**src/rtl/crd_psh_tx_if.sv**
```systemverilog
// Upstream valid/ready, far-FIFO push, credit return and drain signals of crd_psh_tx.
// master: the transmitter side. slave: the environment (upstream producer plus far end).
interface crd_psh_tx_if #(
  parameter int DATA_WIDTH = 5,
  parameter int CNT_WIDTH  = 4
);
  logic                  in_vld;
  logic [DATA_WIDTH-1:0] in_dat;
  logic                  in_rdy;
  logic                  psh;
  logic [DATA_WIDTH-1:0] data_out;
  logic                  crd_rtn;
  logic                  rx_rdy;
  logic                  drain;
  logic                  drained;
  logic [CNT_WIDTH-1:0]  crd_cnt;
  logic                  err;

  modport master (
    input  in_vld, in_dat, crd_rtn, rx_rdy, drain,
    output in_rdy, psh, data_out, drained, crd_cnt, err
  );

  modport slave (
    output in_vld, in_dat, crd_rtn, rx_rdy, drain,
    input  in_rdy, psh, data_out, drained, crd_cnt, err
  );
endinterface

```
**src/rtl/crd_psh_tx.sv**
```systemverilog
// Credit-based push transmitter feeding a remote flop-output FIFO of DEPTH entries.
// Optional sticky credit-protocol error flag built only when CRD_TX_ERR_EN is defined.
module crd_psh_tx #(
  parameter int DATA_WIDTH = 5,
  parameter int DEPTH      = 8,
  parameter int CNT_WIDTH  = $clog2(DEPTH) + 1
) (
  input  logic         clk,
  input  logic         rst,
  crd_psh_tx_if.master bus
);

  typedef enum logic [1:0] {
    INIT  = 2'd0,
    RUN   = 2'd1,
    DRAIN = 2'd2
  } state_e;

  localparam logic [CNT_WIDTH-1:0] FULL = CNT_WIDTH'(DEPTH);

  state_e                state_q, state_d;
  logic [CNT_WIDTH-1:0]  crd_q, crd_d;
  logic                  psh_q;
  logic [DATA_WIDTH-1:0] dat_q;
  logic                  rdy;
  logic                  xfer;

  // A simultaneous take and give cancel; a give at full credit is absorbed.
  function automatic logic [CNT_WIDTH-1:0] next_credit(
    input logic [CNT_WIDTH-1:0] cnt,
    input logic                 take,
    input logic                 give
  );
    logic [CNT_WIDTH-1:0] res;
    res = cnt;
    if (take && !give)
      res = cnt - CNT_WIDTH'(1);
    else if (give && !take && (cnt != FULL))
      res = cnt + CNT_WIDTH'(1);
    return res;
  endfunction

  assign rdy  = (state_q == RUN) && (crd_q != '0);
  assign xfer = bus.in_vld && rdy;

  always_comb begin
    state_d = state_q;
    crd_d   = crd_q;
    unique case (state_q)
      INIT: begin
        if (bus.rx_rdy)
          state_d = bus.drain ? DRAIN : RUN;
      end
      RUN: begin
        crd_d = next_credit(crd_q, xfer, bus.crd_rtn);
        if (bus.drain)
          state_d = DRAIN;
      end
      DRAIN: begin
        crd_d = next_credit(crd_q, 1'b0, bus.crd_rtn);
        if (!bus.drain)
          state_d = RUN;
      end
      default: state_d = INIT;
    endcase
  end

  always_ff @(posedge clk) begin
    if (rst) begin
      state_q <= INIT;
      crd_q   <= FULL;
      psh_q   <= 1'b0;
      dat_q   <= '0;
    end else begin
      state_q <= state_d;
      crd_q   <= crd_d;
      psh_q   <= xfer;
      if (xfer)
        dat_q <= bus.in_dat;
    end
  end

`ifdef CRD_TX_ERR_EN
  logic err_q;

  always_ff @(posedge clk) begin
    if (rst)
      err_q <= 1'b0;
    else if (bus.crd_rtn && ((state_q == INIT) || ((crd_q == FULL) && !xfer)))
      err_q <= 1'b1;
  end

  assign bus.err = err_q;
`else
  assign bus.err = 1'b0;
`endif

  assign bus.in_rdy   = rdy;
  assign bus.psh      = psh_q;
  assign bus.data_out = dat_q;
  assign bus.crd_cnt  = crd_q;
  assign bus.drained  = (state_q == DRAIN) && (crd_q == FULL) && !psh_q;

endmodule

```
**src/flat_wrapper.sv**
```systemverilog
// flat-port wrapper written by rule: the top's interface ports become plain ports
module crd_psh_tx_flat 
#(
  parameter int DATA_WIDTH = 5,
  parameter int DEPTH      = 8,
  parameter int CNT_WIDTH  = $clog2(DEPTH) + 1
)
  (clk, rst, bus_in_vld, bus_in_dat, bus_crd_rtn, bus_rx_rdy, bus_drain, bus_in_rdy, bus_psh, bus_data_out, bus_drained, bus_crd_cnt, bus_err);
  crd_psh_tx_if #(.DATA_WIDTH(DATA_WIDTH), .CNT_WIDTH(CNT_WIDTH)) bus_i ();
  input  logic clk;
  input  logic rst;
  input wire logic [$bits(bus_i.in_vld)-1:0] bus_in_vld;
  input wire logic [$bits(bus_i.in_dat)-1:0] bus_in_dat;
  input wire logic [$bits(bus_i.crd_rtn)-1:0] bus_crd_rtn;
  input wire logic [$bits(bus_i.rx_rdy)-1:0] bus_rx_rdy;
  input wire logic [$bits(bus_i.drain)-1:0] bus_drain;
  output wire logic [$bits(bus_i.in_rdy)-1:0] bus_in_rdy;
  output wire logic [$bits(bus_i.psh)-1:0] bus_psh;
  output wire logic [$bits(bus_i.data_out)-1:0] bus_data_out;
  output wire logic [$bits(bus_i.drained)-1:0] bus_drained;
  output wire logic [$bits(bus_i.crd_cnt)-1:0] bus_crd_cnt;
  output wire logic [$bits(bus_i.err)-1:0] bus_err;
  assign bus_i.in_vld = bus_in_vld;
  assign bus_i.in_dat = bus_in_dat;
  assign bus_i.crd_rtn = bus_crd_rtn;
  assign bus_i.rx_rdy = bus_rx_rdy;
  assign bus_i.drain = bus_drain;
  assign bus_in_rdy = bus_i.in_rdy;
  assign bus_psh = bus_i.psh;
  assign bus_data_out = bus_i.data_out;
  assign bus_drained = bus_i.drained;
  assign bus_crd_cnt = bus_i.crd_cnt;
  assign bus_err = bus_i.err;
  crd_psh_tx #(.DATA_WIDTH(DATA_WIDTH), .DEPTH(DEPTH), .CNT_WIDTH(CNT_WIDTH)) u_core (.clk(clk), .rst(rst), .bus(bus_i));
endmodule
```
**config.mk**
```make
export PLATFORM = ihp-sg13g2
export DESIGN_NAME = crd_psh_tx_flat
export DESIGN_NICKNAME = d
export VERILOG_FILES = /design/src/rtl/crd_psh_tx_if.sv /design/src/rtl/crd_psh_tx.sv /design/src/flat_wrapper.sv
export SDC_FILE = /design/constraint.sdc
export NUM_CORES = 1
export LEC_CHECK = 0
export BUFFER_PORTS_ARGS = -buffer_cell sg13g2_buf_2
export CORE_AREA = 20 20 83 86
export DETAILED_ROUTE_END_ITERATION = 10
export DIE_AREA = 0 0 103 106
export GPL_TIMING_DRIVEN = 1
export REMOVE_ABC_BUFFERS = 1
export SLEW_MARGIN = 30
export SYNTH_ARGS = -nofsm -noshare
export SYNTH_HDL_FRONTEND = slang
export SYNTH_SLANG_ARGS = --single-unit
```
**constraint.sdc**
```tcl
create_clock -name clk -period 1.3 [get_ports clk]
set_input_delay 0.26 -clock clk [delete_from_list [all_inputs] [get_ports clk]]
set_output_delay 0.26 -clock clk [all_outputs]
set_load 0.005 [all_outputs]
```
## After elaboration in Yosys (flattened, before gate mapping)

Index checks and enable logic that the tools add are counted.

- Add/subtract/negate cells: 2
- Reduce and logical (&&, ||, !) cells: 16
- Equal/unequal tests: 9
- Multiplexer cells: 9

Operators with widths:

| operator | count |
|---|---|
| two-way mux 4 bit | 3 |
| logical AND 1 bit | 8 |
| two-way mux 2 bit | 4 |
| case mux 4 bit (2 select lines) | 1 |
| != test 2 bit, second input constant | 3 |
| case mux 2 bit (3 select lines) | 1 |
| AND reduction 3 bit | 2 |
| adder 4 x 1 -> 4 bit, second input constant | 1 |
| == test 4 bit, second input constant | 1 |
| != test 4 bit, second input constant | 1 |
| nonzero test 4 bit | 1 |
| subtractor 4 x 1 -> 4 bit, second input constant | 1 |
| zero test 1 bit | 3 |
| != test 3 bit, second input constant | 1 |
| == test 2 x 1 -> 1 bit, second input constant | 1 |
| == test 2 bit, second input constant | 1 |
| zero test 2 bit | 1 |
| != test 2 x 1 -> 1 bit, second input constant | 1 |
| nonzero test 2 bit | 1 |

- Output and inout bits: 13
- Register bits: 12
- Input port bits: 11

## Logic depth before layout (Yosys ltp)

Gate-level depths: netlist of run 1.

- Depth after elaboration: 9
- Mapped depth: 6
- Mapped depth without buffers: 5

## Worst setup path before layout of run 1

OpenSTA, ideal clock, no wires.

- Kind: input to register
- Start point: input port bus_in_vld
- End point: register u_core.crd_q[3] (netlist: u_core.bus.crd_cnt[3])
- Arrival time: 1.026 ns
- Slack: 0.153 ns
- Required time: 1.178 ns
- Path buffers: 1
- Library setup time: 0.122 ns
- Stages on the path: 6
- Path through: buf_4 > inv_1 > nor4_2 > mux2_1 > a21oi_1 > mux2_1

- Cells in the longest elaborated chain, start to end: 6
- Elaborated cells on any way between the ends: 9
- Those cells by class: 1 x eq/ne; 2 x mux; 6 x reduce/logical

RTL lines:

| element | RTL line | source |
|---|---|---|
| start: declaration | flat_wrapper.sv:12 | `input wire logic [$bits(bus_i.in_vld)-1:0] bus_in_vld;` |
| logical AND 1 bit (*) | crd_psh_tx.sv:44 | `assign xfer = bus.in_vld && rdy;` |
| zero test 1 bit | crd_psh_tx.sv:38 | `else if (give && !take && (cnt != FULL))` |
| logical AND 1 bit (2 in a row) | crd_psh_tx.sv:38 |  |
| != test 3 bit (no source line) | -- |  |
| AND reduction 3 bit (no source line) | -- |  |
| end signal: assignment | crd_psh_tx.sv:76 | `crd_q <= crd_d;` |
| end: declaration | crd_psh_tx.sv:22 | `logic [CNT_WIDTH-1:0] crd_q, crd_d;` |

Mark *: on every way between the ends. The rest lies on a longest branch, timed or not.
A chain may end at the register's enable or synchronous reset.

## Final worst setup path of run 1

- Start point: register u_core.crd_q[2] (netlist: u_core.bus.crd_cnt[2])
- End point: register u_core.crd_q[3] (netlist: u_core.bus.crd_cnt[3])

- Cells in the longest elaborated chain, start to end: 8
- Elaborated cells on any way between the ends: 18
- Those cells by class: 2 x add/sub; 3 x eq/ne; 4 x mux; 9 x reduce/logical

RTL lines:

| element |
|---|
| parallel branches: the longest is 8 deep, another holds adder 4 x 1 -> 4 bit |

Several ways; the timed one is not identified. The select of a mux whose other input is x is not followed.

==> metrics.txt, run 1 <==
clock-pin slew of the registers on the worst-case setup and hold paths 0.07 ns; antenna cells 0; post-layout utilization of the core 40.7%; max-fanout violation count 0; Post-synth top flop sg13g2_dfrbpq_1; most common cell in the netlist sg13g2_dfrbpq_1; largest net degree at the start of global routing 9; data arrival time at the worst-slack endpoint 1.25 ns; Row Count 16; Max Freq 836 MHz; clock skew after layout 0.00194 ns; Worst Reg2Reg Path Length in Cells 6; P_int 0.573 mW; Metal3 demand-to-capacity share in global routing 4.31%; number of global-route vias before repair 608; first-iteration detailed-routing DRC count 34; area growth from synthesis to final layout 25.9%; Seq pwr share 74.4%; H-tree depth reported by CTS 1; fraction of power consumed by combinational cells 8.0%; well tap count 0; DRC Markers 0; type of the tightest min-delay check primary input to register; largest area contributor in the netlist sg13g2_dfrbpq_1; CP required 1.36 ns; post-route fraction of the period consumed by the critical path 92.0%; detail-routed via count per cell 5.04; cell area after layout 1530 sq um; clock latency on the worst-skew pair 0.17 ns; global-route wire length before repair 3870 microns; largest cells by area after synthesis sg13g2_dfrbpq_1, sg13g2_mux2_1, sg13g2_a21oi_1; Netlist Area Pre-Place 1220 sq um; worst-case vdd ir drop 2.16 mV; I/O Buffers 22; core region area 3770 sq um; overall die area 10900 sq um; number of distinct standard cells referenced by the synthesized netlist 25; buffer cell driving the clock tree root sg13g2_buf_2; Post-Route WL 2390 microns; Final Wtd Congestion 0.482; static power due to leakage 141 nW; total overflow reported by the global router 0; Max Cap Viol 0; PnR Total Power 0.680 mW; Synthesis Warnings 1; clock tree from TritonCTS done; post-placement cell count 108; quantity of hold-fixing buffers added after cts 0; status completed; non-filler instance count after layout 112; most utilized layer in the global route result Metal2; number of clock buffers inserted by TritonCTS 3; part of the Yosys area used for sequential elements 48.2%; leading post-synthesis cells by instance count sg13g2_dfrbpq_1, sg13g2_a21oi_1, sg13g2_nand2_1, sg13g2_nand3_1, sg13g2_mux2_1; power density cells 443 nW/um^2; Final Setup Violations 0; post-synthesis instance total 74; startpoint types register; Metal4 track utilization from global routing 0%; synthesized area per cell 16.5 sq um; layout cell share with drive strength beyond 1 26.8%; clock network fraction of design power 17.6%; pin slew with the least headroom to its limit 0.257 ns; Worst Hold Slack 0.211 ns; DR pass1 iterations 4; Setup TNS 0 ns; Hold Fails Final Rpt 0; start-to-end type of the worst setup path register to register; largest fanout on the critical path 6; initial antenna violation count 0; number of storage elements in the synthesis netlist 12; final-report max-slew violation count 0; fraction of synthesized cell area taken by the top area cell type 48.2%; detailed-route via count 564; detail-routed net length per standard cell 21.3 microns; Metal2 Resource Use GR 9.89%; hpwl dp 1990 microns; effective utilization at floorplan 32.3%; number of filler cells placed in the layout 261; Die Y 106 microns; endpoint class of the critical path register; number of buffers between clock root and the deepest sink 2; remaining antenna violation count after routing 0; placed inst area 1500 sq um; DP Worst Slack 0.113 ns; number of ports placed on the die boundary 24; Num Clock Sinks 12; net switching share of the total power 15.6%; depth of the worst hold-timing path 2; horizontal die dimension 103 microns; aggregate global-route resource usage 3.33%; setup repair after global routing missed its margin false; net switching power figure 0.106 mW; headroom to the max-slew limit 89.7%; number of nets in the layout 125; slack of the critical path 0.104 ns; final critical-path required period 1.20 ns
-- what timing repair did --
action / 4_1_cts / 5_1_grt
endpoints found under the setup margin: 0 / 2
resized for setup: 0 / 1
setup buffers: 0 / 1
-- path summary, 6_finish.rpt --
path	from	endpoint	slack [ns]
worst max-delay path	u_core.bus.crd_cnt[2]	u_core.bus.crd_cnt[3]	0.10
worst min-delay path	bus_drain	u_core.state_q[0]	0.21
worst max register to register	u_core.bus.crd_cnt[2]	u_core.bus.crd_cnt[3]	0.10
worst min register to register	u_core.bus.data_out[1]	u_core.bus.data_out[1]	0.31
-- cell usage in the layout (no fill, tap or decap) --
cell | Yosys | routed
sg13g2_nor2_1 | 3 | 3
sg13g2_xnor2_1 | 1 | 1
sg13g2_nor2b_1 | 2 | 2
sg13g2_nor4_1 | 3 | 3
sg13g2_or3_1 | 1 | 1
sg13g2_nand3_1 | 8 | 8
sg13g2_tiehi | 1 | 12
sg13g2_a21o_1 | 1 | 1
sg13g2_nand3b_1 | 1 | 1
sg13g2_and2_1 | 1 | 1
sg13g2_or2_1 | 3 | 3
sg13g2_a21oi_1 | 9 | 9
sg13g2_buf_1 | 2 | 5
sg13g2_buf_2 | 0 | 25
sg13g2_nand2b_1 | 2 | 2
sg13g2_mux2_1 | 5 | 5
sg13g2_dfrbpq_2 | 0 | 1
sg13g2_dfrbpq_1 | 12 | 11
sg13g2_nand2b_2 | 1 | 1
sg13g2_nand2_1 | 8 | 8
sg13g2_nor3_1 | 1 | 1
sg13g2_inv_1 | 3 | 3
sg13g2_nand4_1 | 1 | 1
sg13g2_nor4_2 | 2 | 2
sg13g2_nor2_2 | 1 | 1
sg13g2_tielo | 1 | 1
-- worst max-delay path, cell delays in order (launching register included) --
cell             delay (ns)
sg13g2_dfrbpq_1        0.26
sg13g2_nor4_2          0.07
sg13g2_buf_1           0.08
sg13g2_nor4_2          0.21
sg13g2_mux2_1          0.21
sg13g2_a21oi_1         0.08
sg13g2_mux2_1          0.18
-- layout make-up --
cell class	count	area, sq um	share of cell area, %
Timing Repair Buffer	27	236	15.4
Multi-Input combinational cell	54	572	37.2
Clock buffer	3	27.2	1.77
Tie cell	13	94.3	6.15
Inverter	3	16.3	1.06
Sequential cell	12	590	38.4
-- flip-flops by register name, summed over array words and instances (netlist names) --
signal and count:
u_core.bus.data_out 5, u_core.bus.crd_cnt 4, u_core.state_q 2, u_core.bus.psh 1
-- power by group through the flow --
stage | clock [mW] | combinational, mW | sequential, mW
after floorplan | 0 | 0.0249 | 0.515
after global placement | 0 | 0.0536 | 0.515
after detailed placement | 0 | 0.0547 | 0.515
after CTS | 0.130 | 0.0548 | 0.504
after global routing | 0.144 | 0.0624 | 0.505
final | 0.120 | 0.0544 | 0.506
-- logic make-up (layout without fill, tap and decap cells) --
| group | count (synthesis) | in the layout | share of synthesized area, % |
|---|---|---|---|
| XOR/XNOR | 1 | 1 | 1.19 |
| multiplexers | 5 | 5 | 7.44 |
| buffers and inverters | 6 | 33 | 3.72 |
| AO/OA/AOI/OAI | 10 | 10 | 7.74 |
| AND/OR/NAND/NOR | 38 | 38 | 30.5 |
| flip-flops | 12 | 12 | 48.2 |
| other | 2 | 13 | 1.19 |
-- layer usage --
| metal | share of wire [%] | wire length (microns) |
|---|---|---|
| Metal5 | 0 | 0 |
| Metal4 | 1.3 | 31 |
| Metal3 | 37 | 880 |
| Metal2 | 62 | 1480 |
Note: power is estimated with default switching activity, not from simulation.
==> inputs of run 2 (changes only) <==
ABC_AREA = 1   (was unset)
CTS_CLUSTER_SIZE = 8   (was unset)
GPL_ROUTABILITY_DRIVEN = 0   (was unset)
==> run 2 against run 1 <==
Fmax grew 5.0%; critical endpoint is now bus_drained; critical path depth fell by 2; die area unchanged; sequential share of layout area rose by 2.0 points; area after synthesis is 5.8% lower; via count shrank 1.6%; routed wire length is 14% lower; non-clock buffer count is 3 lower; combinational power is 9.2% lower; clock power fell by 3%; register-to-register slack improved by 0.09 ns.
==> metrics.txt, run 2 <==
Row Count 16 (unchanged); post-layout utilization of the core 38.6% (was 40.7%); clock latency on the worst-skew pair 0.16 ns (was 0.17 ns); Seq pwr share 75.5% (was 74.4%); most common cell in the netlist sg13g2_inv_1 (was sg13g2_dfrbpq_1); quantity of hold-fixing buffers added after cts 0 (unchanged); Worst Hold Slack 0.214 ns (was 0.211 ns); leading post-synthesis cells by instance count sg13g2_inv_1, sg13g2_dfrbpq_1, sg13g2_nand2_1, sg13g2_nand3_1, sg13g2_a21oi_1 (was sg13g2_dfrbpq_1, sg13g2_a21oi_1, sg13g2_nand2_1, sg13g2_nand3_1, sg13g2_mux2_1); post-synthesis instance total 80 (was 74); DR pass1 iterations 4 (unchanged); layout cell share with drive strength beyond 1 24.1% (was 26.8%); horizontal die dimension 103 microns (unchanged); Max Freq 878 MHz (was 836 MHz); status completed (unchanged); number of buffers between clock root and the deepest sink 2 (unchanged); H-tree depth reported by CTS 1 (unchanged); final critical-path required period 1.14 ns (was 1.20 ns); detail-routed net length per standard cell 17.7 microns (was 21.3 microns); power density cells 463 nW/um^2 (was 443 nW/um^2); endpoint class of the critical path output port (was register); postcts setup bufs 0 (unchanged); Synthesis Warnings 1 (unchanged); hpwl dp 1760 microns (was 1990 microns); number of storage elements in the synthesis netlist 12 (unchanged); part of the Yosys area used for sequential elements 51.2% (was 48.2%); detail-routed via count per cell 4.78 (was 5.04); number of global-route vias before repair 571 (was 608); Crit Reg-Reg Endpoint u_core.bus.data_out[1] (was u_core.bus.crd_cnt[3]); startpoint types register (unchanged); minimum setup slack among reg-to-reg paths 0.19 ns (was 0.10 ns); final-report max-slew violation count 0 (unchanged); headroom to the max-slew limit 91.0% (was 89.7%); clock network fraction of design power 17.2% (was 17.6%); core region area 3770 sq um (unchanged); largest fanout on the critical path 4 (was 6); area growth from synthesis to final layout 26.7% (was 25.9%); static power due to leakage 146 nW (was 141 nW); setup repair after global routing missed its margin false (unchanged); P_int 0.573 mW (about the same); Netlist Area Pre-Place 1150 sq um (was 1220 sq um); Setup TNS 0 ns (unchanged); Num Clock Sinks 12 (unchanged); Post-Route WL 2060 microns (was 2390 microns); Worst Reg2Reg Path Length in Cells 7 (was 6); buffer cell driving the clock tree root sg13g2_buf_2 (unchanged); fraction of synthesized cell area taken by the top area cell type 51.2% (was 48.2%); clock tree from TritonCTS done (unchanged); max-fanout violation count 0 (unchanged); global-route wire length before repair 3180 microns (was 3870 microns); cell area after layout 1460 sq um (was 1530 sq um); number of ports placed on the die boundary 24 (unchanged); max FFs per register 5 (unchanged); clock-pin slew of the registers on the worst-case setup and hold paths 0.06 ns (was 0.07 ns); Final Setup Violations 0 (unchanged); overall die area 10900 sq um (unchanged); Hold Fails Final Rpt 0 (unchanged); placed inst area 1430 sq um (was 1500 sq um); fraction of power consumed by combinational cells 7.3% (was 8.0%); antenna cells 0 (unchanged); well tap count 0 (unchanged); launch point of the worst reg-to-reg path u_core.bus.crd_cnt[0] (was u_core.bus.crd_cnt[2]); net switching power figure 0.0996 mW (was 0.106 mW); clock skew after layout 0.000634 ns (was 0.00194 ns); type of the tightest min-delay check primary input to register (unchanged); synthesized area per cell 14.4 sq um (was 16.5 sq um); largest area contributor in the netlist sg13g2_dfrbpq_1 (unchanged); DRC Markers 0 (unchanged); remaining antenna violation count after routing 0 (unchanged); number of clock buffers inserted by TritonCTS 3 (unchanged); Post-synth top flop sg13g2_dfrbpq_1 (unchanged); Resized cells post-CTS 0 (unchanged); PnR Total Power 0.673 mW (was 0.680 mW); post-route fraction of the period consumed by the critical path 87.6% (was 92.0%); total overflow reported by the global router 0 (unchanged); net switching share of the total power 14.8% (was 15.6%); start-to-end type of the worst setup path register to output port (was register to register); number of nets in the layout 129 (was 125); largest net degree at the start of global routing 8 (was 9); initial antenna violation count 0 (unchanged); I/O Buffers 22 (unchanged); commonest cells after routing, fill and taps aside sg13g2_buf_2, sg13g2_inv_1, sg13g2_dfrbpq_1, sg13g2_tiehi (was sg13g2_buf_2, sg13g2_tiehi, sg13g2_dfrbpq_1); largest cells by area after synthesis sg13g2_dfrbpq_1, sg13g2_nand3_1, sg13g2_a21oi_1 (was sg13g2_dfrbpq_1, sg13g2_mux2_1, sg13g2_a21oi_1); first-iteration detailed-routing DRC count 41 (was 34); most common library cell in the layout ignoring fill and taps sg13g2_buf_2 (unchanged); critical path capture point bus_drained (was u_core.bus.crd_cnt[3]); effective utilization at floorplan 30.4% (was 32.3%); Max Cap Viol 0 (unchanged); aggregate global-route resource usage 2.75% (was 3.33%); timing startpoint of the critical path u_core.bus.crd_cnt[0] (was u_core.bus.crd_cnt[2]); pin slew with the least headroom to its limit 0.227 ns (was 0.257 ns); worst-case vdd ir drop 2.75 mV (was 2.16 mV); Die Y 106 microns (unchanged); CP required 1.04 ns (was 1.36 ns); data arrival time at the worst-slack endpoint 0.88 ns (was 1.25 ns); detailed-route via count 555 (was 564); number of distinct standard cells referenced by the synthesized netlist 21 (was 25)
[run 2: cell types whose count changed after synthesis, sizes merged, moves of 3 or more]
cell / change
inv: +10
mux2: -5
nor4: -4
o21ai: +6
or2: -3
[run 2: worst min-delay path by stage]
| stage | start | slack, ns | cells past startpoint | to |
|---|---|---|---|---|
| finish | bus_drain | 0.21 | 2 | u_core.state_q[0] |
| global route | bus_drain | 0.19 | 2 | u_core.state_q[0] |
| CTS | bus_drain | 0.20 | 2 | u_core.state_q[0] |
| detailed placement | u_core.bus.data_out[1] | 0.28 | 2 | u_core.bus.data_out[1] |
| global placement | u_core.bus.data_out[3] | 0.28 | 2 | u_core.bus.data_out[3] |
| floorplan | u_core.bus.data_out[0] | 0.27 | 2 | u_core.bus.data_out[0] |
[run 2: cell type report]
cell class                      instances  area [sq um]
Tie cell                               13          94.3
Clock buffer                            3          27.2
Timing Repair Buffer                   24           214
Multi-Input combinational cell         51           461
Fill cell                             260          2320
Sequential cell                        12           588
Inverter                               13          70.8
[run 2: through the flow]
stage | cells | worst slack, ns
2_1_floorplan | 89 | 0.153
3_3_place_gp | 113 | 0.247
3_5_place_dp | 113 | 0.197
4_1_cts | 116 | 0.143
5_1_grt | 116 | 0.0603
6_report | 116 | 0.161
[run 2: power by group through the flow]
stage | Combinational, mW | Sequential [mW] | Clock, mW
global route | 0.0562 | 0.507 | 0.137
finish | 0.0494 | 0.508 | 0.116
floorplan | 0.0239 | 0.517 | 0
detailed placement | 0.0497 | 0.517 | 0
global placement | 0.0494 | 0.517 | 0
CTS | 0.0498 | 0.507 | 0.124
[run 2: cell families (layout without fill, tap and decap cells)]
| kind of cell | count (synthesis) | after routing | synth area share, % |
|---|---|---|---|
| AND/OR/NAND/NOR | 35 | 35 | 26.5 |
| other | 2 | 13 | 1.26 |
| AO/OA/AOI/OAI | 14 | 14 | 11.1 |
| XOR/XNOR | 2 | 2 | 2.53 |
| buffers and inverters | 15 | 40 | 7.42 |
| flip-flops | 12 | 12 | 51.2 |
[run 2: worst max-delay path, stage by stage, from the launching register on]
cell and delay, ns:
sg13g2_dfrbpq_1 0.23, sg13g2_nor2_2 0.10, sg13g2_nand3_1 0.14, sg13g2_nor4_1 0.13, sg13g2_buf_2 0.12
[run 2: per-layer routing]
layer | part of all wire, % | global-route usage [%] | wire (microns)
Metal3 | 47 | 4.58 | 977
Metal2 | 52 | 6.71 | 1080
Metal4 | 0.19 | 0 | 4
Metal5 | 0 | 0 | 0
==> inputs of run 3 (changes only) <==
BUFFER_PORTS_ARGS = unset   (was -buffer_cell sg13g2_buf_2)
DONT_BUFFER_PORTS = 1   (was unset)
==> run 3 against run 2 <==
Worst hold slack lost 0.075 ns; critical endpoint is now u_core.bus.data_out[3]; clock skew increased by 0.0025 ns; via count shrank 15%; power shrank 2.2%; cell area down 14%; clock power hardly changed; highest routed layer is now Metal3.
==> metrics.txt, run 3 (same netlist as run 2, synthesis figures left out) <==
status completed (unchanged); static power due to leakage 160 nW (was 146 nW); area growth from synthesis to final layout 9.32% (was 26.7%); commonest cells after routing, fill and taps aside sg13g2_inv_1, sg13g2_dfrbpq_1, sg13g2_tiehi (was sg13g2_buf_2, sg13g2_inv_1, sg13g2_dfrbpq_1, sg13g2_tiehi); core region area 3770 sq um (unchanged); antenna cells 0 (unchanged); clock network fraction of design power 18.1% (was 17.2%); multi-input combinational cell area 461 sq um (unchanged); cell area after layout 1260 sq um (was 1460 sq um); endpoint class of the critical path register (was output port); Worst Hold Slack 0.138 ns (was 0.214 ns); number of global-route vias before repair 492 (was 571); launch point of the worst reg-to-reg path u_core.bus.crd_cnt[0] (unchanged); Post-Route WL 2080 microns (was 2060 microns); start-to-end type of the worst setup path register to register (was register to output port); DP Worst Slack 0.173 ns (was 0.197 ns); Die Y 106 microns (unchanged); overall die area 10900 sq um (unchanged); max-fanout violation count 0 (unchanged); horizontal die dimension 103 microns (unchanged); clock tree from TritonCTS done (unchanged); placed inst area 1230 sq um (was 1430 sq um); depth of the worst hold-timing path 1 (was 2); total area of sequential cells 588 sq um (unchanged); number of buffers between clock root and the deepest sink 2 (unchanged); post-layout utilization of the core 33.3% (was 38.6%); layout cell share with drive strength beyond 1 6.38% (was 24.1%); Worst Reg2Reg Path Length in Cells 7 (unchanged); Crit Reg-Reg Endpoint u_core.bus.data_out[3] (was u_core.bus.data_out[1]); P_int 0.560 mW (was 0.573 mW); non-filler instance count after layout 94 (was 116); clock latency on the worst-skew pair 0.17 ns (was 0.16 ns); total overflow reported by the global router 0 (unchanged); PnR Total Power 0.658 mW (was 0.673 mW); setup repair after global routing missed its margin false (unchanged); buffer cell driving the clock tree root sg13g2_buf_2 (unchanged); Max Cap Viol 0 (unchanged); well tap count 0 (unchanged); hold path start rst (was bus_drain); most common library cell in the layout ignoring fill and taps sg13g2_inv_1 (was sg13g2_buf_2); type of the tightest min-delay check primary input to register (unchanged); clock-pin slew of the registers on the worst-case setup and hold paths 0.07 ns (was 0.06 ns); Metal3 layer wire length in the routed design 953 microns (was 977 microns); postcts setup bufs 0 (unchanged); startpoint types register (unchanged); net switching power figure 0.0974 mW (was 0.0996 mW); most utilized layer in the global route result Metal2 (unchanged); remaining antenna violation count after routing 0 (unchanged); slack of the critical path 0.152 ns (was 0.161 ns); worst min-delay path endpoint u_core.bus.crd_cnt[1] (was u_core.state_q[0]); first-iteration detailed-routing DRC count 31 (was 41); Metal4 track utilization from global routing 0% (unchanged); Row Count 16 (unchanged); power density cells 524 nW/um^2 (was 463 nW/um^2); H-tree depth reported by CTS 1 (unchanged); DRC Markers 0 (unchanged); max FFs per register 5 (unchanged); Seq pwr share 77.4% (was 75.5%); quantity of hold-fixing buffers added after cts 0 (unchanged); Routed Metal4 length 0 microns (was 4 microns); Num Clock Sinks 12 (unchanged); post-placement cell count 91 (was 113); wl on Metal2 1130 microns (was 1080 microns); data arrival time at the worst-slack endpoint 1.20 ns (was 0.88 ns); Final Setup Violations 0 (unchanged); minimum setup slack among reg-to-reg paths 0.15 ns (was 0.19 ns); hpwl dp 1780 microns (was 1760 microns); number of ports placed on the die boundary 24 (unchanged); I/O Buffers 0 (was 22); Resized cells post-CTS 0 (unchanged); worst-case vdd ir drop 2.39 mV (was 2.75 mV); largest fanout on the critical path 6 (was 4); detail-routed via count per cell 5.04 (was 4.78); aggregate global-route resource usage 2.67% (was 2.75%); fraction of power consumed by combinational cells 4.5% (was 7.3%); final critical-path required period 1.15 ns (was 1.14 ns); Metal3 demand-to-capacity share in global routing 4.38% (was 4.58%); Max Freq 871 MHz (was 878 MHz); DR pass1 iterations 2 (was 4); clock skew after layout 0.00314 ns (was 0.000634 ns); Metal2 Resource Use GR 6.62% (was 6.71%); CP required 1.35 ns (was 1.04 ns); final-report max-slew violation count 0 (unchanged); pin slew with the least headroom to its limit 0.248 ns (was 0.227 ns); global-route wire length before repair 3110 microns (was 3180 microns); net switching share of the total power 14.8% (about the same); Setup TNS 0 ns (unchanged); headroom to the max-slew limit 90.1% (was 91.0%); detailed-route via count 474 (was 555); number of clock buffers inserted by TritonCTS 3 (unchanged); effective utilization at floorplan 30.4% (unchanged); detail-routed net length per standard cell 22.2 microns (was 17.7 microns); largest net degree at the start of global routing 8 (unchanged); Hold Fails Final Rpt 0 (unchanged); post-route fraction of the period consumed by the critical path 88.3% (was 87.6%); initial antenna violation count 0 (unchanged); number of nets in the layout 107 (was 129); number of filler cells placed in the layout 253 (was 260)
[run 3: changes by cell type in the layout (fill, tap and decap cells not counted)]
| cell | delta |
|---|---|
| sg13g2_buf_2 | -22 |
[run 3: area by class of cell]
class / count / share of cell area [%]
clock buffer: 3 / 2.17
inverter: 13 / 5.64
multi-input combinational: 51 / 36.7
sequential: 12 / 46.8
tie: 13 / 7.51
timing repair buffer: 2 / 1.16
[run 3: critical path: stages, from the launching register on]
cell and delay (ns):
sg13g2_dfrbpq_1 0.24, sg13g2_nor2_2 0.11, sg13g2_nand3_1 0.16, sg13g2_nand3_1 0.09, sg13g2_buf_1 0.14, sg13g2_buf_1 0.15
sg13g2_o21ai_1 0.08, sg13g2_a21oi_1 0.07
[run 3: power by group through the flow]
stage	registers, mW	clock network [mW]	logic [mW]
after detailed placement	0.519	0	0.0290
after floorplan	0.517	0	0.0239
final	0.509	0.119	0.0299
after global placement	0.519	0	0.0282
after CTS	0.509	0.124	0.0293
after global routing	0.509	0.138	0.0341
[run 3: how the worst max path moves through the flow]
| stage | from | end |
|---|---|---|
| floorplan | u_core.state_q[0] | u_core.bus.crd_cnt[3] |
| global placement | u_core.bus.crd_cnt[2] | u_core.bus.crd_cnt[3] |
| detailed placement | u_core.bus.crd_cnt[0] | u_core.bus.data_out[3] |
| CTS | u_core.bus.crd_cnt[0] | bus_drained |
| global route | u_core.bus.crd_cnt[0] | u_core.bus.crd_cnt[3] |
| finish | u_core.bus.crd_cnt[0] | u_core.bus.data_out[3] |
[run 3: per-layer routing]
| metal | up-vias | share of wire (%) |
|---|---|---|
| Metal1 | 284 | - |
| Metal2 | 190 | 54 |
| Metal3 | 0 | 46 |
| Metal4 | 0 | 0 |
| Metal5 | - | 0 |
